`src/rtl/mano_control_unit_if.sv`:
```
// mano_control_unit_if: IR/status inputs and control strobes between the sequencer and the datapath
interface mano_control_unit_if #(parameter int DATA_W = 16);
    logic              start;
    logic [DATA_W-1:0] IN_IR;
    logic              dr_zero;
    logic              ac_neg;
    logic              ac_zero;
    logic              e_in;
    logic [2:0]        t;
    logic              running;
    logic [2:0]        bus_sel;
    logic              mem_rd;
    logic              mem_wr;
    logic              ld_ar;
    logic              inc_ar;
    logic              ld_pc;
    logic              inc_pc;
    logic              ld_dr;
    logic              inc_dr;
    logic              ld_ir;
    logic              ld_ac;
    logic              clr_ac;
    logic              clr_e;
    logic              cme;
    logic [2:0]        alu_op;

    modport master (
        output start, IN_IR, dr_zero, ac_neg, ac_zero, e_in,
        input  t, running, bus_sel, mem_rd, mem_wr, ld_ar, inc_ar, ld_pc, inc_pc,
               ld_dr, inc_dr, ld_ir, ld_ac, clr_ac, clr_e, cme, alu_op
    );

    modport slave (
        input  start, IN_IR, dr_zero, ac_neg, ac_zero, e_in,
        output t, running, bus_sel, mem_rd, mem_wr, ld_ar, inc_ar, ld_pc, inc_pc,
               ld_dr, inc_dr, ld_ir, ld_ac, clr_ac, clr_e, cme, alu_op
    );
endinterface

```
`src/rtl/mano_control_unit.sv`:
```
// mano_control_unit: SC/I/S sequencer and instruction decoder for the basic accumulator computer
module mano_control_unit #(
    parameter int DATA_W = 16
) (
    input logic                CLK,
    input logic                RST,
    mano_control_unit_if.slave bus
);
    typedef enum logic [2:0] {T0, T1, T2, T3, T4, T5, T6} sc_e;

    sc_e               sc_q, sc_d, sc_inc;
    logic              i_q, i_d, s_q, s_d;
    logic [DATA_W-1:0] ir;
    logic [2:0]        d;
    logic [11:0]       rr;
    logic              rr_one;
    logic              active;

    assign ir          = bus.IN_IR;
    assign d           = ir[14:12];
    assign rr          = ir[11:0];
    assign rr_one      = (rr != '0) && ((rr & (rr - 12'd1)) == '0);
    assign active      = s_q & ~RST;
    assign sc_inc      = sc_e'(3'(sc_q + 3'd1));
    assign bus.t       = sc_q;
    assign bus.running = s_q;

    always_ff @(posedge CLK) begin
        if (RST) begin
            sc_q <= T0;
            i_q  <= 1'b0;
            s_q  <= 1'b0;
        end else begin
            sc_q <= sc_d;
            i_q  <= i_d;
            s_q  <= s_d;
        end
    end

    always_comb begin
        sc_d        = sc_q;
        i_d         = i_q;
        s_d         = s_q;
        bus.bus_sel = 3'd0;
        bus.alu_op  = 3'd0;
        bus.mem_rd  = 1'b0;
        bus.mem_wr  = 1'b0;
        bus.ld_ar   = 1'b0;
        bus.inc_ar  = 1'b0;
        bus.ld_pc   = 1'b0;
        bus.inc_pc  = 1'b0;
        bus.ld_dr   = 1'b0;
        bus.inc_dr  = 1'b0;
        bus.ld_ir   = 1'b0;
        bus.ld_ac   = 1'b0;
        bus.clr_ac  = 1'b0;
        bus.clr_e   = 1'b0;
        bus.cme     = 1'b0;
        if (!s_q) begin
            s_d  = bus.start;
            sc_d = T0;
        end else if (active) begin
            sc_d = sc_inc;
            case (sc_q)
                T0: begin
                    bus.bus_sel = 3'd2;
                    bus.ld_ar   = 1'b1;
                end
                T1: begin
                    bus.bus_sel = 3'd7;
                    bus.mem_rd  = 1'b1;
                    bus.ld_ir   = 1'b1;
                    bus.inc_pc  = 1'b1;
                end
                T2: begin
                    bus.bus_sel = 3'd5;
                    bus.ld_ar   = 1'b1;
                    i_d         = ir[DATA_W-1];
                end
                T3: begin
                    if (d == 3'd7) begin
                        sc_d = T0;
                        // register-reference only when exactly one IR[11:0] bit is set
                        if (!i_q && rr_one) begin
                            bus.clr_ac = rr[11];
                            bus.clr_e  = rr[10];
                            bus.cme    = rr[8];
                            bus.ld_ac  = rr[9] | rr[7] | rr[6] | rr[5];
                            bus.alu_op = rr[9] ? 3'd4 : rr[7] ? 3'd5 : rr[6] ? 3'd6 : rr[5] ? 3'd7 : 3'd0;
                            bus.inc_pc = (rr[4] & ~bus.ac_neg) | (rr[3] & bus.ac_neg) |
                                         (rr[2] & bus.ac_zero) | (rr[1] & ~bus.e_in);
                            if (rr[0]) s_d = 1'b0;
                        end
                    end else if (i_q) begin
                        bus.bus_sel = 3'd7;
                        bus.mem_rd  = 1'b1;
                        bus.ld_ar   = 1'b1;
                    end
                end
                T4: begin
                    case (d)
                        3'd0, 3'd1, 3'd2, 3'd6: begin
                            bus.bus_sel = 3'd7;
                            bus.mem_rd  = 1'b1;
                            bus.ld_dr   = 1'b1;
                        end
                        3'd3: begin
                            bus.bus_sel = 3'd4;
                            bus.mem_wr  = 1'b1;
                            sc_d        = T0;
                        end
                        3'd4: begin
                            bus.bus_sel = 3'd1;
                            bus.ld_pc   = 1'b1;
                            sc_d        = T0;
                        end
                        3'd5: begin
                            bus.bus_sel = 3'd2;
                            bus.mem_wr  = 1'b1;
                            bus.inc_ar  = 1'b1;
                        end
                        default: sc_d = T0;
                    endcase
                end
                T5: begin
                    sc_d = T0;
                    case (d)
                        3'd0, 3'd1, 3'd2: begin
                            bus.ld_ac  = 1'b1;
                            bus.alu_op = d + 3'd1;
                        end
                        3'd5: begin
                            bus.bus_sel = 3'd1;
                            bus.ld_pc   = 1'b1;
                        end
                        3'd6: begin
                            bus.inc_dr = 1'b1;
                            sc_d       = T6;
                        end
                        default: ;
                    endcase
                end
                T6: begin
                    bus.bus_sel = 3'd3;
                    bus.mem_wr  = 1'b1;
                    bus.inc_pc  = bus.dr_zero;
                    sc_d        = T0;
                end
                default: sc_d = T0;
            endcase
        end
    end
endmodule

```
`src/flat_wrapper.sv`:
```
// flat-port wrapper written by rule: the top's interface ports become plain ports
module mano_control_unit_flat 
#(
    parameter int DATA_W = 16
)
  (CLK, RST, bus_start, bus_IN_IR, bus_dr_zero, bus_ac_neg, bus_ac_zero, bus_e_in, bus_t, bus_running, bus_bus_sel, bus_mem_rd, bus_mem_wr, bus_ld_ar, bus_inc_ar, bus_ld_pc, bus_inc_pc, bus_ld_dr, bus_inc_dr, bus_ld_ir, bus_ld_ac, bus_clr_ac, bus_clr_e, bus_cme, bus_alu_op);
  mano_control_unit_if #(.DATA_W(DATA_W)) bus_i ();
  input logic CLK;
  input logic RST;
  input wire logic [$bits(bus_i.start)-1:0] bus_start;
  input wire logic [$bits(bus_i.IN_IR)-1:0] bus_IN_IR;
  input wire logic [$bits(bus_i.dr_zero)-1:0] bus_dr_zero;
  input wire logic [$bits(bus_i.ac_neg)-1:0] bus_ac_neg;
  input wire logic [$bits(bus_i.ac_zero)-1:0] bus_ac_zero;
  input wire logic [$bits(bus_i.e_in)-1:0] bus_e_in;
  output wire logic [$bits(bus_i.t)-1:0] bus_t;
  output wire logic [$bits(bus_i.running)-1:0] bus_running;
  output wire logic [$bits(bus_i.bus_sel)-1:0] bus_bus_sel;
  output wire logic [$bits(bus_i.mem_rd)-1:0] bus_mem_rd;
  output wire logic [$bits(bus_i.mem_wr)-1:0] bus_mem_wr;
  output wire logic [$bits(bus_i.ld_ar)-1:0] bus_ld_ar;
  output wire logic [$bits(bus_i.inc_ar)-1:0] bus_inc_ar;
  output wire logic [$bits(bus_i.ld_pc)-1:0] bus_ld_pc;
  output wire logic [$bits(bus_i.inc_pc)-1:0] bus_inc_pc;
  output wire logic [$bits(bus_i.ld_dr)-1:0] bus_ld_dr;
  output wire logic [$bits(bus_i.inc_dr)-1:0] bus_inc_dr;
  output wire logic [$bits(bus_i.ld_ir)-1:0] bus_ld_ir;
  output wire logic [$bits(bus_i.ld_ac)-1:0] bus_ld_ac;
  output wire logic [$bits(bus_i.clr_ac)-1:0] bus_clr_ac;
  output wire logic [$bits(bus_i.clr_e)-1:0] bus_clr_e;
  output wire logic [$bits(bus_i.cme)-1:0] bus_cme;
  output wire logic [$bits(bus_i.alu_op)-1:0] bus_alu_op;
  assign bus_i.start = bus_start;
  assign bus_i.IN_IR = bus_IN_IR;
  assign bus_i.dr_zero = bus_dr_zero;
  assign bus_i.ac_neg = bus_ac_neg;
  assign bus_i.ac_zero = bus_ac_zero;
  assign bus_i.e_in = bus_e_in;
  assign bus_t = bus_i.t;
  assign bus_running = bus_i.running;
  assign bus_bus_sel = bus_i.bus_sel;
  assign bus_mem_rd = bus_i.mem_rd;
  assign bus_mem_wr = bus_i.mem_wr;
  assign bus_ld_ar = bus_i.ld_ar;
  assign bus_inc_ar = bus_i.inc_ar;
  assign bus_ld_pc = bus_i.ld_pc;
  assign bus_inc_pc = bus_i.inc_pc;
  assign bus_ld_dr = bus_i.ld_dr;
  assign bus_inc_dr = bus_i.inc_dr;
  assign bus_ld_ir = bus_i.ld_ir;
  assign bus_ld_ac = bus_i.ld_ac;
  assign bus_clr_ac = bus_i.clr_ac;
  assign bus_clr_e = bus_i.clr_e;
  assign bus_cme = bus_i.cme;
  assign bus_alu_op = bus_i.alu_op;
  mano_control_unit #(.DATA_W(DATA_W)) u_core (.CLK(CLK), .RST(RST), .bus(bus_i));
endmodule
```
`config.mk`:
```
export PLATFORM = asap7
export DESIGN_NAME = mano_control_unit_flat
export DESIGN_NICKNAME = d
export VERILOG_FILES = /design/src/rtl/mano_control_unit_if.sv /design/src/rtl/mano_control_unit.sv /design/src/flat_wrapper.sv
export SDC_FILE = /design/constraint.sdc
export NUM_CORES = 1
export LEC_CHECK = 0
export BUFFER_PORTS_ARGS = -buffer_cell BUFx2_ASAP7_75t_R
export CAP_MARGIN = 20
export CORE_MARGIN = 1
export CORE_UTILIZATION = 25
export CORNER = WC
export CTS_CLUSTER_DIAMETER = 30
export DETAILED_ROUTE_END_ITERATION = 10
export PLACE_DENSITY_LB_ADDON = 0.2
export SYNTH_ARGS = -nofsm -noshare
export SYNTH_HDL_FRONTEND = slang
export SYNTH_SLANG_ARGS = --single-unit
```
`constraint.sdc`:
```
# times in ps, capacitances in fF
create_clock -name CLK -period 1075 [get_ports CLK]
set_input_delay 322.5 -clock CLK [delete_from_list [all_inputs] [get_ports CLK]]
set_output_delay 322.5 -clock CLK [all_outputs]
set_load 2 [all_outputs]
```
-- Word level (Yosys, flattened, before mapping)
Index checks and enable logic that the tools add are counted.
- equal/unequal tests: 13
- add/subtract/negate cells: 3
- reduce and logical (&&, ||, !) cells: 15
- bitwise logic cells: 16
- mux-type cells: 84
- operators by type and width (operator ; count):
    1-bit 2-to-1 mux ; 58
    3-bit 2-to-1 mux ; 16
    3-bit one-hot mux with 4 select lines ; 2
    3-bit equality test (second input constant) ; 7
    3-bit one-hot mux with 7 select lines ; 1
    12-bit AND ; 1
    3-bit by 2-bit equality test with 1-bit output (second input constant) ; 4
    12-bit zero test ; 1
    12-bit nonzero test ; 1
    12-bit by 1-bit subtractor with 12-bit output (second input constant) ; 1
    1-bit one-hot mux with 2 select lines ; 4
    3-bit by 1-bit adder with 3-bit output (second input constant) ; 2
    3-bit by 1-bit equality test with 1-bit output (second input constant) ; 2
    3-bit zero test ; 2
    1-bit OR ; 6
    1-bit one-hot mux with 3 select lines ; 2
    3-bit one-hot mux with 2 select lines ; 1
    2-bit OR reduction ; 3
    3-bit OR reduction ; 2
    1-bit AND ; 5
    5-bit OR reduction ; 1
    1-bit NOT ; 4
    4-bit OR reduction ; 1
    3-bit AND reduction ; 1
    2 further kinds ; 3
- flip-flop bits (word level): 5
- output and inout bits: 23

-- Depth between registers and ports, before layout
Gate-level depths: netlist of the first run.
- depth in word-level cells: 10
- gate-level depth with buffers: 7
- mapped depth without buffers: 5

-- Worst setup path before layout of the first run
OpenSTA, ideal clock, no wires.
- kind: input -> output
- from: input bus_IN_IR[2]
- to: output bus_alu_op[0]
- arrival time: 640.5 ps
- slack: 112.0 ps
- required time: 752.5 ps
- stages: 6
- cell sequence: OR5x2 > OR3x1 > NAND2x1 > AND5x1 > AO32x1 > BUFx3
- longest elaborated chain between the ends: 10
- elaborated cells between the ends (all ways): 11
- classes of those cells: 1 x add/sub; 5 x mux; 1 x bitwise; 4 x reduce/logical
- ends and longest elaborated chain (what ; RTL line ; source):
    start: declaration ; flat_wrapper.sv:11 ; input wire logic [$bits(bus_i.IN_IR)-1:0] bus_IN_IR;
    12-bit by 1-bit subtractor with 12-bit output ; mano_control_unit.sv:22 ; assign rr_one = (rr != '0) && ((rr & (rr - 12'd1)) == '0);
    12-bit AND ; mano_control_unit.sv:22 ;
    12-bit zero test ; mano_control_unit.sv:22 ;
    1-bit logical AND * ; mano_control_unit.sv:22 ;
    1-bit logical AND * ; mano_control_unit.sv:84 ; if (!i_q && rr_one) begin
    3-bit 2-to-1 mux * ; mano_control_unit.sv:84 ;
    3-bit 2-to-1 mux * ; mano_control_unit.sv:81 ; if (d == 3'd7) begin
    3-bit one-hot mux with 2 select lines * ; mano_control_unit.sv:64 ; case (sc_q)
    3-bit 2-to-1 mux * ; mano_control_unit.sv:62 ; end else if (active) begin
    3-bit 2-to-1 mux * ; mano_control_unit.sv:59 ; if (!s_q) begin
    end: declaration ; flat_wrapper.sv:32 ; output wire logic [$bits(bus_i.alu_op)-1:0] bus_alu_op;
Mark *: on every way between the ends. The rest lies on a longest branch, timed or not.

-- Final worst setup path of the first run
- from: input bus_IN_IR[0]
- to: output bus_cme
- longest elaborated chain between the ends: 10
- elaborated cells between the ends (all ways): 11
- classes of those cells: 1 x add/sub; 5 x mux; 1 x bitwise; 4 x reduce/logical
- ends and longest elaborated chain (what ; RTL line ; source):
    12-bit by 1-bit subtractor with 12-bit output ; mano_control_unit.sv:22 ;
    12-bit AND ; mano_control_unit.sv:22 ;
    12-bit zero test ; mano_control_unit.sv:22 ;
    1-bit logical AND * ; mano_control_unit.sv:22 ;
    1-bit logical AND * ; mano_control_unit.sv:84 ;
    1-bit 2-to-1 mux * ; mano_control_unit.sv:84 ;
    1-bit 2-to-1 mux * ; mano_control_unit.sv:81 ;
    1-bit 2-to-1 mux * ; mano_control_unit.sv:64 ;
    1-bit 2-to-1 mux * ; mano_control_unit.sv:62 ;
    1-bit 2-to-1 mux * ; mano_control_unit.sv:59 ;
    end: declaration ; flat_wrapper.sv:31 ; output wire logic [$bits(bus_i.cme)-1:0] bus_cme;
Marks and branches as above.

==> results of run 1 <==
## final timing paths
kind                                    to  slack (ps)  cells after the start
max                                bus_cme          42                      7
min          u_core.bus.running$_SDFF_PP0_         118                      3
max reg2reg   u_core.bus.t[2]$_SDFFE_PP0P_         663                      5
min reg2reg  u_core.bus.running$_SDFF_PP0_         118                      3
## flip-flops by register name, indices dropped and copies added, names as in the netlist
register,count
u_core.i_q,1
u_core.bus.t,3
u_core.bus.running,1
## power by group
| part | internal [W] | switching, W | leakage [nW] |
|---|---|---|---|
| Clock | 0.00000523 | 0.00000202 | 7.07 |
| Combinational | 0.00000284 | 0.00000282 | 200 |
| Sequential | 0.00000449 | 0.000000236 | 13.3 |
## critical path: stages
cell and delay (ps):
BUFx2 31, OR5x2 100, OR5x1 81, NAND2x1 26, AND3x4 53, AND5x1 61, BUFx2 34
## per-stage QoR
step	worst slack, ps	instance area [µm²]
after floorplan	112.0	12.12
after global placement	48.12	16.15
after detailed placement	44.60	16.15
after CTS	43.71	16.58
after global routing	33.97	16.58
final	41.74	16.58
## kinds of logic (layout without fill, tap and decap cells)
kind of cell,count (synthesis),count (layout),synth area share
XOR/XNOR,3,3,0.03971
flip-flops,5,5,0.1203
AO/OA/AOI/OAI,27,27,0.2563
adder cells (fa/ha/maj),2,2,0.02166
buffers and inverters,25,65,0.1191
AND/OR/NAND/NOR,55,55,0.4428
## cells in the final DEF (no fill, tap or decap), types with 2 or more instances in the layout
cell type / Yosys / layout
AND2x2: 6 / 6
AND3x1: 9 / 9
AND4x1: 7 / 7
AND5x1: 6 / 6
AO21x1: 10 / 10
BUFx2: 7 / 49
DFFHQNx1: 5 / 5
INVx1: 14 / 14
MAJx2: 2 / 2
NAND2x1: 5 / 5
NOR2x1: 6 / 6
OA211x2: 3 / 3
OA21x2: 5 / 5
OAI21x1: 2 / 2
OR2x2: 2 / 2
OR3x1: 7 / 7
OR4x1: 2 / 2
OR5x1: 3 / 3
XOR2x2: 2 / 2
## area by class of cell
class	count	share of cell area
Timing Repair Buffer	46	0.2023
Clock buffer	4	0.02551
Multi-Input combinational cell	87	0.5558
Sequential cell	5	0.08795
Inverter	15	0.04046
Tap cell	50	0.08795
## metal layers
metal | track usage | up-vias | routed length, µm
M1 | - | 511 | -
M2 | 0.1061 | 646 | 124
M3 | 0.09685 | 82 | 150
M4 | 0.01836 | 33 | 29
M5 | 0.02637 | 0 | 25
M6 | 0 | 0 | 0
M7 | 0 | - | 0
==> results by group, run 1 <==
Cells and area
  • Storage cell area: 1.458 µm²
  • Area of the multi-input gates: 9.215 µm²
  • Layout area overhead: 36.82%
  • Final std cells w/o fill: 207
  • End-of-flow core utilization: 0.3553
  • # diodes: 0
  • Total Nets Final: 181
  • Share of cells above drive strength 1: 0.4904
  • Fillers: 269

Timing
  • Skew final: 4.318 ps
  • Slew Viols, Final: 0
  • Period utilization: 0.9612
  • Final setup vio count: 0
  • Slew HR: 0.6496
  • Fmax: 967.8 MHz
  • Hold slack final: 117.6 ps
  • RSZ-0062 raised after global routing: no
  • Final Critical Period: 1033 ps
  • Worst-Margin Slew: 112.1 ps
  • Fin. Hold Viols: 0
  • Setup tns final: 0 ps

Logic synthesis
  • Synthesized Nets: 140
  • Seq cells post-synth: 5
  • Syn_area_per_cell: 0.1036 µm²
  • Async S/R FF share, synth: 0
  • Unique masters post-synth: 31
  • Top FF cell, synth: DFFHQNx1
  • Top-count cell post-synth: INVx1
  • Cell taking the most area after synthesis: DFFHQNx1
  • Yosys top cell area share: 0.1203
  • Mapped Cells: 117
  • Synth top cells by count: INVx1, AO21x1, AND3x1
  • Area contributors post-synth: DFFHQNx1, AO21x1, AND3x1
  • Post-synthesis cell area: 12.12 µm²
  • Register area share after synthesis: 0.1203
  • Synthesis warning total: 1

Clock network
  • CTS sink cnt: 5
  • H-tree depth: 1
  • Number of buffers created by CTS: 3
  • Clock-pin slew on the worst setup and hold paths: 23 ps
  • CTS Buffer Depth: 2
  • Worst skew pair latency: 54 ps
  • CTS tree: done
  • Hold-fix buffers at CTS: 0
  • # resized after CTS: 0
  • Root Driver: BUFx2
  • Post-CTS setup buffer count: 0

Global route
  • Overall Global Routing Usage: 0.05070
  • Vias in the first global route: 1221
  • Global-route wire length before repair: 518 µm
  • Total gr overflow: 0
  • Largest net degree at the start of global routing: 10

Place
  • IO Port Bufs: 45
  • Detail Placement HPWL: 273.4 µm
  • Dpl cells: 203
  • GP Congestion: 0.4912

Critical path
  • Worst Path Arrival: 711 ps
  • Crit Path Class: primary input to output pin
  • Worst setup EP type: output pin
  • Worst R2R Start: u_core.bus.t[1]$_SDFFE_PP0P_
  • Required time of the worst setup path: 753 ps
  • CP Launch Point: bus_IN_IR[0]
  • CP Launch Type: primary input
  • Critical path peak fanout: 9

Power and ir drop
  • Lkg Pwr: 219.9 nW
  • Power per cell area: 1077 mW/mm²
  • Peak VDD IR: 0.2072 mV
  • Overall power: 0.00001785 W

Routing
  • Post-route DRC violation count: 0
  • WL final: 330 µm
  • Iter 0 DRT Violations: 46
  • First drt pass iteration count: 2
  • Remaining antenna violation count after routing: 0
  • Routed WL per cell: 1.594 µm
  • Vias per cell: 6.145
  • Via count: 1272

Status
  • Status: complete, no violations

Die
  • Die H: 8.961 µm
  • Die footprint: 80.30 µm²
  • Core area: 46.66 µm²
  • IO Pins: 46
  • Die Span X: 8.961 µm
  • Initial Util: 0.2597
  • Std-Cell Rows: 25

Worst hold path
  • HP Class: flop to flop
  • HP Start: u_core.bus.running$_SDFF_PP0_

Run
  • Max Cap Viol: 0
(Power assumes the default switching activity.)
==> run 2, diff against run 1 <==
==> constraint.sdc (replaced) <==
# times in ps, capacitances in fF
create_clock -name CLK -period 1290 [get_ports CLK]
set_input_delay 387 -clock CLK [delete_from_list [all_inputs] [get_ports CLK]]
set_output_delay 387 -clock CLK [all_outputs]
set_load 2 [all_outputs]
==> run 2 against run 1 <==
- count of clock-buffer cells in the layout unchanged
- utilization shrank 0.44 points
- global-route usage barely moved
- critical path type unchanged
- critical endpoint is now bus_clr_e
- largest cell class unchanged
- largest power group is now combinational logic
==> results by group, run 2 (synthesized netlist as in run 1, its figures left out) <==
Status
  • Status: complete, no violations

Clock network
  • Number of buffers created by CTS: 3
  • CTS tree: done
  • # resized after CTS: 0
  • Post-CTS setup buffer count: 0
  • Clock-pin slew on the worst setup and hold paths: 19 ps
  • CTS Buffer Depth: 2
  • Hold-fix buffers at CTS: 0
  • H-tree depth: 1
  • Worst skew pair latency: 52 ps
  • CTS sink cnt: 5
  • Root Driver: BUFx2

Critical path
  • Critical path peak fanout: 9
  • Reg2reg setup slack: 873 ps
  • Reg2reg path depth: 5
  • CP top delay family: simple AND/OR/NAND/NOR gates
  • Crit path cell chain: BUFx2 > OR5x2 > OR5x1 > NAND2x1 > AND3x4 > AND5x1 > BUFx2
  • WP buf/inv: 2
  • Top cell by count, worst path: BUFx2
  • Crit Path Class: primary input to output pin
  • Largest incremental delay on the critical path: 101 ps
  • Worst setup EP type: output pin
  • Slowest library cell on the worst path: OR5x2
  • Reg2reg end: u_core.bus.t[2]$_SDFFE_PP0P_
  • Required time of the worst setup path: 903 ps
  • Worst Path Arrival: 771 ps
  • Worst R2R Start: u_core.bus.t[1]$_SDFFE_PP0P_
  • CP Launch Type: primary input

Worst hold path
  • HP Class: flop to flop
  • HP Start: u_core.bus.running$_SDFF_PP0_
  • Worst hold endpoint: u_core.bus.running$_SDFF_PP0_
  • Hold Path Depth: 3

Routing
  • WL final: 337 µm
  • Routed WL per cell: 1.636 µm
  • Via count: 1275
  • M4 WL: 22 µm
  • WL M2: 128 µm
  • Post-route DRC violation count: 0
  • Vias per cell: 6.189
  • Iter 0 DRT Violations: 65
  • First drt pass iteration count: 4
  • Remaining antenna violation count after routing: 0
  • DR WL M3: 160 µm

Place
  • Detail Placement HPWL: 279.5 µm
  • IO Port Bufs: 45
  • GP Congestion: 0.4899
  • Dpl cells: 202
  • DP Area: 16.08 µm²

Global route
  • Vias in the first global route: 1235
  • Largest net degree at the start of global routing: 14
  • Global-route wire length before repair: 527 µm
  • Overall Global Routing Usage: 0.05061
  • Total gr overflow: 0

Power and ir drop
  • Clock Power Share: 0.307
  • Combinational Power Share: 0.384
  • Lkg Pwr: 215.0 nW
  • Int Pwr: 0.000008503 W
  • Sw Pwr: 0.000004054 W
  • Sequential share of power: 0.310
  • Net Sw Frac: 0.3174
  • Power per cell area: 780.1 mW/mm²
  • Peak VDD IR: 0.1400 mV

Timing
  • Final setup vio count: 0
  • RSZ-0062 raised after global routing: no
  • Fin. Hold Viols: 0
  • Skew final: 2.307 ps
  • Slew HR: 0.5903
  • Slew Viols, Final: 0
  • Fmax: 863.7 MHz
  • Setup tns final: 0 ps
  • Period utilization: 0.8976
  • Worst-Margin Slew: 131.1 ps
  • Final Critical Period: 1158 ps

Cells and area
  • Final std cells w/o fill: 206
  • Commonest cells after routing, fill and taps aside: BUFx2, INVx1, AO21x1, AND3x1
  • Most common cell after layout, fill and taps aside: BUFx2
  • Total Nets Final: 180
  • Share of cells above drive strength 1: 0.4872
  • # diodes: 0
  • Max reg flops: 3
  • Design Area, Final: 16.37 µm²
  • Layout area overhead: 35.14%

Die
  • Std-Cell Rows: 25
  • Die Span X: 8.961 µm
  • Initial Util: 0.2597
  • IO Pins: 46
  • Core area: 46.66 µm²
  • Die footprint: 80.30 µm²
  • Die H: 8.961 µm

Run
  • Max Cap Viol: 0
[run 2: cell types whose count changed in the layout (fill, tap and decap cells not counted), sizes merged]
cell,change
BUF,-1
[run 2: per-layer routing]
layer / part of all wire / GRT usage
M6: 0 / 0
M2: 0.38 / 0.1024
M7: 0 / 0
M5: 0.074 / 0.02363
M3: 0.47 / 0.1005
M4: 0.065 / 0.01994
[run 2: metrics by stage]
stage / utilization / power (W) / worst slack [ps] / hold WS (ps)
4_1_cts: 0.3509 / 0.00001279 / 130.9 / 120.3
2_1_floorplan: - / 0.000007086 / 198.0 / 122.8
5_1_grt: 0.3509 / 0.00001319 / 121.1 / 124.9
6_report: 0.3509 / 0.00001277 / 132.2 / 118.4
3_5_place_dp: 0.3447 / 0.000008953 / 131.4 / 119.8
3_3_place_gp: 0.3447 / 0.000008925 / 134.1 / 120.0
[run 2: cell type report]
class,count,area (µm²)
tap,50,1.458
inverter,15,0.6707
multi-input combinational,87,9.215
fill,283,30.28
clock buffer,4,0.2916
sequential,5,1.458
timing repair buffer,45,3.281
[run 2: worst max-delay path by stage]
stage / slack [ps] / from / end / cells past startpoint
after floorplan: 198 / bus_IN_IR[2] / bus_alu_op[0] / 6
after global placement: 134 / bus_IN_IR[2] / bus_clr_e / 7
after detailed placement: 131 / bus_IN_IR[2] / bus_clr_e / 7
after CTS: 131 / bus_IN_IR[2] / bus_clr_e / 7
after global routing: 121 / bus_IN_IR[2] / bus_clr_e / 7
final: 132 / bus_IN_IR[2] / bus_clr_e / 7
[run 2: tightest hold or removal path: cells and delay by family, from the launching register on]
kind	cells	cell delay, ps
DFF	1	83
AOI/OAI and AO/OA	2	31
buffers and inverters	1	23
[run 2: power groups by stage]
stage | clock network, W | logic (W) | registers (W)
2_1_floorplan | 0 | 0.00000317 | 0.00000392
3_3_place_gp | 0 | 0.00000486 | 0.00000406
3_5_place_dp | 0 | 0.00000490 | 0.00000405
4_1_cts | 0.00000393 | 0.00000490 | 0.00000396
5_1_grt | 0.00000411 | 0.00000513 | 0.00000396
6_report | 0.00000392 | 0.00000490 | 0.00000395
==> run 3, diff against run 2 <==
--- a/config.mk
+++ b/config.mk
@@ -13,6 +13,7 @@
 export CTS_CLUSTER_DIAMETER = 30
 export DETAILED_ROUTE_END_ITERATION = 10
 export PLACE_DENSITY_LB_ADDON = 0.2
+export RECOVER_POWER = 25
 export SYNTH_ARGS = -nofsm -noshare
 export SYNTH_HDL_FRONTEND = slang
 export SYNTH_SLANG_ARGS = --single-unit
==> run 3 against run 2 <==
- clock power barely moved
- worst setup slack unchanged
- count of clock-buffer cells in the layout stayed put
- flip-flop and latch count unchanged
- die area is the same
- sequential share of layout area about the same
- sequential power about the same
==> results by group, run 3 (synthesized netlist as in run 1, its figures left out) <==
Status
  • Status: complete, no violations

Cells and area
  • Max reg flops: 3
  • Most common cell after layout, fill and taps aside: BUFx2
  • Total Nets Final: 180
  • Share of cells above drive strength 1: 0.4808
  • Area of the multi-input gates: 9.215 µm²
  • Design Area, Final: 16.36 µm²
  • Storage cell area: 1.458 µm²
  • Layout area overhead: 35.02%
  • Commonest cells after routing, fill and taps aside: BUFx2, INVx1, AO21x1, AND3x1
  • # diodes: 0
  • Fillers: 284

Timing
  • Final setup vio count: 0
  • Fin. Hold Viols: 0
  • Skew final: 2.307 ps
  • Fmax: 863.7 MHz
  • Period utilization: 0.8976
  • Slew Viols, Final: 0
  • Final Critical Period: 1158 ps
  • Worst-Margin Slew: 131.1 ps
  • Setup tns final: 0 ps
  • RSZ-0062 raised after global routing: no
  • Slew HR: 0.5903

Critical path
  • Required time of the worst setup path: 903 ps
  • Worst setup EP type: output pin
  • Worst Path Arrival: 771 ps
  • Crit Path Class: primary input to output pin
  • CP Launch Type: primary input
  • Critical path peak fanout: 9

Place
  • DP Area: 16.08 µm²
  • GP Congestion: 0.4899
  • Detail Placement HPWL: 279.5 µm
  • IO Port Bufs: 45

Global route
  • Vias in the first global route: 1235
  • Overall Global Routing Usage: 0.05061
  • Total gr overflow: 0
  • Largest net degree at the start of global routing: 14
  • Global-route wire length before repair: 527 µm

Clock network
  • CTS sink cnt: 5
  • Post-CTS setup buffer count: 0
  • CTS Buffer Depth: 2
  • Clock-pin slew on the worst setup and hold paths: 19 ps
  • CTS tree: done
  • # resized after CTS: 0
  • Number of buffers created by CTS: 3
  • H-tree depth: 1
  • Worst skew pair latency: 52 ps
  • Hold-fix buffers at CTS: 0
  • Root Driver: BUFx2

Die
  • Die H: 8.961 µm
  • Std-Cell Rows: 25
  • Die footprint: 80.30 µm²
  • Initial Util: 0.2597
  • Die Span X: 8.961 µm
  • Core area: 46.66 µm²
  • IO Pins: 46

Power and ir drop
  • Power per cell area: 780.7 mW/mm²
  • Lkg Pwr: 214.0 nW
  • Peak VDD IR: 0.1400 mV

Routing
  • First drt pass iteration count: 4
  • Via count: 1275
  • Routed WL per cell: 1.636 µm
  • Remaining antenna violation count after routing: 0
  • WL final: 337 µm
  • Iter 0 DRT Violations: 65
  • Post-route DRC violation count: 0
  • Vias per cell: 6.189

Run
  • Max Cap Viol: 0

Worst hold path
  • HP Class: flop to flop
-- run 3: cell types whose count changed in the layout (fill, tap and decap cells not counted) --
| cell | change |
|---|---|
| INVx2 | -1 |
| INVx1 | +1 |
-- run 3: where the power goes --
part | switching (W) | internal [W]
Combinational | 0.00000236 | 0.00000234
Clock | 0.00000150 | 0.00000241
Sequential | 0.000000191 | 0.00000375
Total | 0.00000405 | 0.00000850
-- run 3: critical path: stages --
cell and delay, ps:
BUFx2 30, OR5x2 101, OR5x1 79, NAND2x1 25, AND3x4 52, AND5x1 60
BUFx2 34
-- run 3: per-stage QoR --
step / setup WS, ps / power (W) / cells / util / hold slack, ps
final: 132.2 / 0.00001277 / 206 / 0.3506 / 118.4
after global routing: 121.1 / 0.00001319 / 206 / 0.3506 / 124.9
after floorplan: 198.0 / 0.000007086 / 117 / - / 122.8
after detailed placement: 131.4 / 0.000008953 / 202 / 0.3447 / 119.8
after CTS: 130.9 / 0.00001279 / 206 / 0.3509 / 120.3
after global placement: 134.1 / 0.000008925 / 202 / 0.3447 / 120.0
-- run 3: routing by layer --
| metal | routed length, µm | track usage |
|---|---|---|
| M2 | 128 | 0.1024 |
| M3 | 160 | 0.1005 |
| M4 | 22 | 0.01994 |
| M5 | 25 | 0.02363 |
| M6 | 0 | 0 |
| M7 | 0 | 0 |
-- run 3: path summary, 6_finish.rpt --
check                                      from                             to  slack, ps  cells after the start
hold reg to reg   u_core.bus.running$_SDFF_PP0_  u_core.bus.running$_SDFF_PP0_        118                      3
hold / removal    u_core.bus.running$_SDFF_PP0_  u_core.bus.running$_SDFF_PP0_        118                      3
setup / recovery                   bus_IN_IR[2]                      bus_clr_e        132                      7
setup reg to reg   u_core.bus.t[1]$_SDFFE_PP0P_   u_core.bus.t[2]$_SDFFE_PP0P_        873                      5
-- run 3: layout make-up --
class | count | area share
Tap cell | 50 | 0.08913
Inverter | 15 | 0.04011
Timing Repair Buffer | 45 | 0.2005
Multi-Input combinational cell | 87 | 0.5633
Clock buffer | 4 | 0.01783
Sequential cell | 5 | 0.08913
